[config.mk]
export PLATFORM = asap7
export DESIGN_NAME = cu_dispatch_arb
export DESIGN_NICKNAME = d
export VERILOG_FILES = /design/src/rtl/cu_dispatch_arb_pkg.sv /design/src/rtl/cu_dispatch_arb_rr_arb3.sv /design/src/rtl/cu_dispatch_arb.sv
export SDC_FILE = /design/constraint.sdc
export NUM_CORES = 1
export LEC_CHECK = 0
export ABC_AREA = 1
export BUFFER_PORTS_ARGS = -buffer_cell BUFx4_ASAP7_75t_R
export CAP_MARGIN = 20
export CORE_UTILIZATION = 58
export CORNER = BC
export CTS_CLUSTER_SIZE = 10
export DETAILED_ROUTE_END_ITERATION = 6
export PLACE_DENSITY_LB_ADDON = 0.2
export SLEW_MARGIN = 40
export SYNTH_ARGS = -nofsm -noshare
export SYNTH_HDL_FRONTEND = slang
export SYNTH_SLANG_ARGS = --single-unit
[constraint.sdc]
# times in ps, capacitances in fF
create_clock -name clk -period 300 [get_ports clk]
set_input_delay 60 -clock clk [delete_from_list [all_inputs] [get_ports clk]]
set_output_delay 60 -clock clk [all_outputs]
set_load 0.5 [all_outputs]
[src/rtl/cu_dispatch_arb_pkg.sv]
// cu_dispatch_arb_pkg: shared encodings for the compute-unit dispatcher and result arbiter.
package cu_dispatch_arb_pkg;
  localparam int NUM_UNITS = 3;
  localparam logic [1:0] UNIT_ANY = 2'd3;
  typedef enum logic [0:0] {ST_IDLE = 1'b0, ST_ISSUE = 1'b1} state_e;
  function automatic logic [1:0] lowest_free(input logic [NUM_UNITS-1:0] busy);
    return !busy[0] ? 2'd0 : !busy[1] ? 2'd1 : 2'd2;
  endfunction
endpackage

[src/rtl/cu_dispatch_arb_rr_arb3.sv]
// rr_arb3: three-way round-robin picker, search begins one past the last grant.
module rr_arb3 (
  input  logic [2:0] req_i,
  input  logic [1:0] last_grant_i,
  output logic [2:0] grant_o,
  output logic       any_o
);
  logic [1:0] p0, p1, p2;
  always_comb begin
    p0 = last_grant_i == 2'd0 ? 2'd1 : last_grant_i == 2'd1 ? 2'd2 : 2'd0;
    p1 = last_grant_i == 2'd0 ? 2'd2 : last_grant_i == 2'd1 ? 2'd0 : 2'd1;
    p2 = last_grant_i == 2'd0 ? 2'd0 : last_grant_i == 2'd1 ? 2'd1 : 2'd2;
    grant_o = req_i[p0] ? 3'b001 << p0 :
              req_i[p1] ? 3'b001 << p1 :
              req_i[p2] ? 3'b001 << p2 : 3'b000;
    any_o = |req_i;
  end
endmodule

[src/rtl/cu_dispatch_arb.sv]
// cu_dispatch_arb: issues instructions to three compute units and round-robins their results
// into a single output register.
module cu_dispatch_arb
  import cu_dispatch_arb_pkg::*;
#(
  parameter int INSTR_W = 16,
  parameter int DATA_W  = 8,
  parameter int TIMEOUT = 255
) (
  input  logic                  clk,
  input  logic                  rst_n,
  input  logic                  ena_i,
  input  logic                  instr_valid_i,
  output logic                  instr_ready_o,
  input  logic [INSTR_W-1:0]    instr_i,
  output logic [2:0]            cu_valid_o,
  input  logic [2:0]            cu_ready_i,
  output logic [INSTR_W-1:0]    cu_instr_o,
  input  logic [2:0]            res_valid_i,
  input  logic [3*DATA_W-1:0]   res_data_i,
  output logic [2:0]            res_ack_o,
  output logic                  out_valid_o,
  input  logic                  out_ready_i,
  output logic [DATA_W-1:0]     out_data_o,
  output logic [1:0]            out_unit_o,
  output logic                  err_o
);
  localparam logic [7:0] TO_LAST = 8'(TIMEOUT - 1);
  state_e               state_q, state_d;
  logic [INSTR_W-1:0]   instr_q, instr_d;
  logic [1:0]           tgt_q, tgt_d, lg_q, lg_d, out_unit_q, out_unit_d, sel, g;
  logic [2:0]           busy_q, busy_d, grant;
  logic [7:0]           cnt_q, cnt_d;
  logic [DATA_W-1:0]    out_data_q, out_data_d;
  logic                 err_q, err_d, out_valid_q, out_valid_d;
  logic                 free, accept, hs, tmo, load, any;
  rr_arb3 u_rr (
    .req_i        (res_valid_i),
    .last_grant_i (lg_q),
    .grant_o      (grant),
    .any_o        (any)
  );
  assign sel           = instr_i[INSTR_W-1 -: 2];
  assign free          = sel == UNIT_ANY ? ~&busy_q : ~busy_q[sel];
  assign instr_ready_o = state_q == ST_IDLE && ena_i && free;
  assign accept        = instr_valid_i && instr_ready_o;
  assign cu_valid_o    = state_q == ST_ISSUE ? 3'b001 << tgt_q : 3'b000;
  assign hs            = |(cu_valid_o & cu_ready_i);
  assign tmo           = state_q == ST_ISSUE && !hs && cnt_q == TO_LAST;
  // Gated by rst_n so no result is acknowledged while the design is held in reset.
  assign load          = rst_n && ena_i && (!out_valid_q || out_ready_i) && any;
  assign res_ack_o     = load ? grant : 3'b000;
  assign g             = grant[1] ? 2'd1 : grant[2] ? 2'd2 : 2'd0;
  assign cu_instr_o    = instr_q;
  assign out_valid_o   = out_valid_q;
  assign out_data_o    = out_data_q;
  assign out_unit_o    = out_unit_q;
  assign err_o         = err_q;
  always_comb begin
    state_d     = accept ? ST_ISSUE : (hs || tmo) ? ST_IDLE : state_q;
    instr_d     = accept ? instr_i : instr_q;
    tgt_d       = accept ? (sel == UNIT_ANY ? lowest_free(busy_q) : sel) : tgt_q;
    cnt_d       = (accept || tmo) ? 8'd0 : (state_q == ST_ISSUE && !hs) ? cnt_q + 8'd1 : cnt_q;
    err_d       = tmo;
    // A new issue to the unit whose result is being acked wins over the clear.
    busy_d      = (busy_q & ~res_ack_o) | (hs ? cu_valid_o : 3'b000);
    out_valid_d = load || (out_valid_q && !out_ready_i);
    out_data_d  = load ? res_data_i[g*DATA_W +: DATA_W] : out_data_q;
    out_unit_d  = load ? g : out_unit_q;
    lg_d        = load ? g : lg_q;
  end
  always_ff @(posedge clk or negedge rst_n) begin
    if (!rst_n) begin
      state_q     <= ST_IDLE;
      instr_q     <= '0;
      tgt_q       <= 2'd0;
      cnt_q       <= 8'd0;
      err_q       <= 1'b0;
      busy_q      <= 3'b000;
      lg_q        <= 2'd2;
      out_valid_q <= 1'b0;
      out_data_q  <= '0;
      out_unit_q  <= 2'd0;
    end else begin
      state_q     <= state_d;
      instr_q     <= instr_d;
      tgt_q       <= tgt_d;
      cnt_q       <= cnt_d;
      err_q       <= err_d;
      busy_q      <= busy_d;
      lg_q        <= lg_d;
      out_valid_q <= out_valid_d;
      out_data_q  <= out_data_d;
      out_unit_q  <= out_unit_d;
    end
  end
endmodule

==> metrics.json <==
{
  "run_status": "finished clean",
  "ant_nets": 0,
  "clock_insertion_delay_at_the_later_pin_of_the_skew_report_ps": 41,
  "required_time_of_the_worst_setup_path_ps": 240,
  "yosysUniqueCellTypes": 32,
  "max_freq_mhz": 3620,
  "worst-setup-path-type": "reg -> out",
  "cts_buffers": 5,
  "final_layout_net_count": 483,
  "cp-end-kind": "primary output",
  "i_o_pins": 86,
  "synth_warnings": 1,
  "tritoncts": "built",
  "n_antenna_cell": 0,
  "die_area_um2": 104,
  "net-switching-power_mw": 0.463,
  "crit_fanout": 5,
  "cts_root_buffer": "BUFx2_ASAP7_75t_R",
  "tightest_slew_ps": 96.2,
  "postLayoutCoreUtil_pct": 78.8,
  "setup_viol": 0,
  "start_util_pct": 59.2,
  "period_minus_slack_ps": 276,
  "critPathSlowestCell": "DFFASRHQNx1_ASAP7_75t_R",
  "post_drt_via_cell_ratio": 5.86,
  "rsz_0062_raised_after_global_routing": "false",
  "number_of_maximum_capacitance_constraint_violations": 0,
  "synthToLayoutAreaGrowth_pct": 33.0,
  "hold_violations": 0,
  "cts.clk_slew.worst_paths_ps": 32,
  "layout.cells.most_common": "BUFx4_ASAP7_75t_R",
  "max-slew-margin-rel_pct": 69.9,
  "hold_slack_ps": 25.5,
  "rows": 30,
  "power.switching_fraction_pct": 39.8,
  "dr.pass1.iters": 2,
  "seq_power_share_pct": 32.8,
  "rrSetupSlack_ps": 61,
  "grt_first_pass_wirelength_mm": 1.25,
  "power.density_nw_per_um2": 22400,
  "leakage_nw": 26.5,
  "syn-cell-area_um2": 39.1,
  "power.internal_mw": 0.701,
  "synth-main-ff-cell": "DFFASRHQNx1_ASAP7_75t_R",
  "clock_power_share_pct": 9.1,
  "die_width_um": 10.2,
  "violation_count_after_the_first_detailed_routing_iteration": 29,
  "syn_avg_cell_area_um2": 0.131,
  "synth_seq_area_share_pct": 41.7,
  "placement.cell_area_um2": 51.0,
  "cp-start-kind": "register",
  "chipHeight_um": 10.2,
  "vdd_ir_drop_max_mv": 5.47,
  "drt-total-wl_um": 766,
  "grt_util_overall_pct": 9.44,
  "htree_num_levels": 2,
  "layout-drive-gt1-share_pct": 33.7,
  "route.detailed.wl_per_inst_um": 1.55,
  "maximum_number_of_pins_on_one_net_before_global_route_repair": 44,
  "port_buffers": 85,
  "finalClockSkew_ps": 3.96,
  "drc_errors": 0,
  "path_cells": "BUFx6f -> INVx3 -> NOR2x2 -> INVx2 -> OAI21x1 -> NAND2x2 -> OAI21x1 -> NAND2x2 -> INVx1 -> BUFx4",
  "power.share.combinational_pct": 58.1,
  "worst-endpoint-arrival_ps": 216,
  "postLayoutCellArea_um2": 52.0,
  "total_gr_overflow": 0,
  "placer_s_final_routability_congestion_estimate": 0.554,
  "numClockSinks": 43,
  "min-delay-path-class": "in -> reg",
  "synth-async-reset-ratio_pct": 100,
  "critPathMaxStageDelay_ps": 52,
  "timing.final.crit_share_pct": 92.0,
  "slew_violations": 0,
  "number_of_synthesized_register_bits": 43,
  "fin_setup_tns_ps": 0,
  "num_vias": 2889,
  "synthCells": 298,
  "most-common-layout-cells": "BUFx4_ASAP7_75t_R, INVx1_ASAP7_75t_R, DFFASRHQNx1_ASAP7_75t_R, TIEHIx1_ASAP7_75t_R, NOR2x1_ASAP7_75t_R",
  "core_area_um2": 66.0,
  "dp_hpwl_um": 626,
  "max_buffers_root_to_sink": 2,
  "via_count_of_the_first_global_routing_pass": 2822
}
-- timing repair --
item                                   CTS  global route
hold buffers                             0             0
resized for setup                        0             0
endpoints found under the hold margin    0             0
setup endpoints to repair                0             1
setup buffers                            0             4
-- critical path: cells and delay by family, from the launching register on --
| kind | cells | cell delay (ps) |
|---|---|---|
| buffers and inverters | 5 | 60 |
| flip-flops | 1 | 52 |
| AND/OR/NAND/NOR | 3 | 36 |
| AO/OA/AOI/OAI | 2 | 25 |
-- cells by family (layout without fill, tap and decap cells) --
group | count (synthesis) | in the layout | synth area share, %
compound gates | 76 | 76 | 21.8
flops | 43 | 43 | 41.7
xor+xnor | 2 | 2 | 0.820
other cells | 1 | 43 | 0.112
simple gates | 102 | 102 | 25.5
buf+inv | 74 | 167 | 10.1
-- metrics by stage --
step	total power, mW	worst slack, ps	std cells
after floorplan	0.862	64.3	340
after global placement	1.04	56.1	481
after detailed placement	1.05	54.0	481
after CTS	1.15	5.21	489
after global routing	1.21	14.9	493
final	1.16	24.0	493
-- final cells by class --
type,instances,area (um^2)
Clock inverter,3,0.233
Inverter,64,2.99
Tie cell,43,1.88
Sequential cell,43,16.3
Clock buffer,5,0.365
Timing Repair Buffer,95,9.67
Tap cell,60,1.75
Fill cell,343,14.0
Multi-Input combinational cell,180,18.8
-- state kept, by name (all words and copies together) (netlist names) --
| signal | count |
|---|---|
| tgt_q | 2 |
| out_unit_o | 1 |
| cu_instr_o | 16 |
| state_q | 1 |
| lg_q | 2 |
| err_o | 1 |
| cnt_q | 8 |
| out_valid_o | 1 |
| out_data_o | 8 |
| busy_q | 3 |
-- cells in the mapped netlist, types with 3 or more instances --
cell | count | area share, %
DFFASRHQNx1_ASAP7_75t_R | 43 | 42
AOI21x1_ASAP7_75t_R | 22 | 6.6
NOR2x1_ASAP7_75t_R | 31 | 6.9
NAND3x1_ASAP7_75t_R | 7 | 2.9
AND2x2_ASAP7_75t_R | 25 | 5.6
OAI21x1_ASAP7_75t_R | 27 | 8.1
BUFx6f_ASAP7_75t_R | 3 | 1.1
NAND2x1_ASAP7_75t_R | 29 | 6.5
NAND2x2_ASAP7_75t_R | 3 | 1.1
INVx1_ASAP7_75t_R | 59 | 6.6
AO21x1_ASAP7_75t_R | 19 | 4.2
BUFx2_ASAP7_75t_R | 7 | 1.3
-- routing by layer --
metal / up-vias / routed length, um / GRT usage, %
M1: 1138 / - / -
M2: 1527 / 250 / 19.2
M3: 172 / 372 / 19.2
M4: 52 / 97 / 4.81
M5: 0 / 46 / 3.04
M6: 0 / 0 / 0
M7: - / 0 / 0
-- power by group through the flow --
stage	Clock, mW	Combinational, mW	Sequential (mW)
global route	0.111	0.708	0.386
finish	0.106	0.677	0.382
floorplan	0	0.480	0.383
detailed placement	0	0.645	0.404
global placement	0	0.636	0.403
CTS	0.106	0.648	0.397
-- final timing paths --
path / start / endpoint / cells past startpoint
hold / removal: out_ready_i / out_valid_o / 2
setup / recovery: lg_q[1] / res_ack_o[1] / 10
max in group asynchronous: rst_n / lg_q[1] / 2
min in group asynchronous: rst_n / out_valid_o / 2
hold reg to reg: busy_q[2] / busy_q[2] / 1
setup reg to reg: tgt_q[1] / cnt_q[7] / 8
No activity file was read; power rests on OpenSTA's default activity.
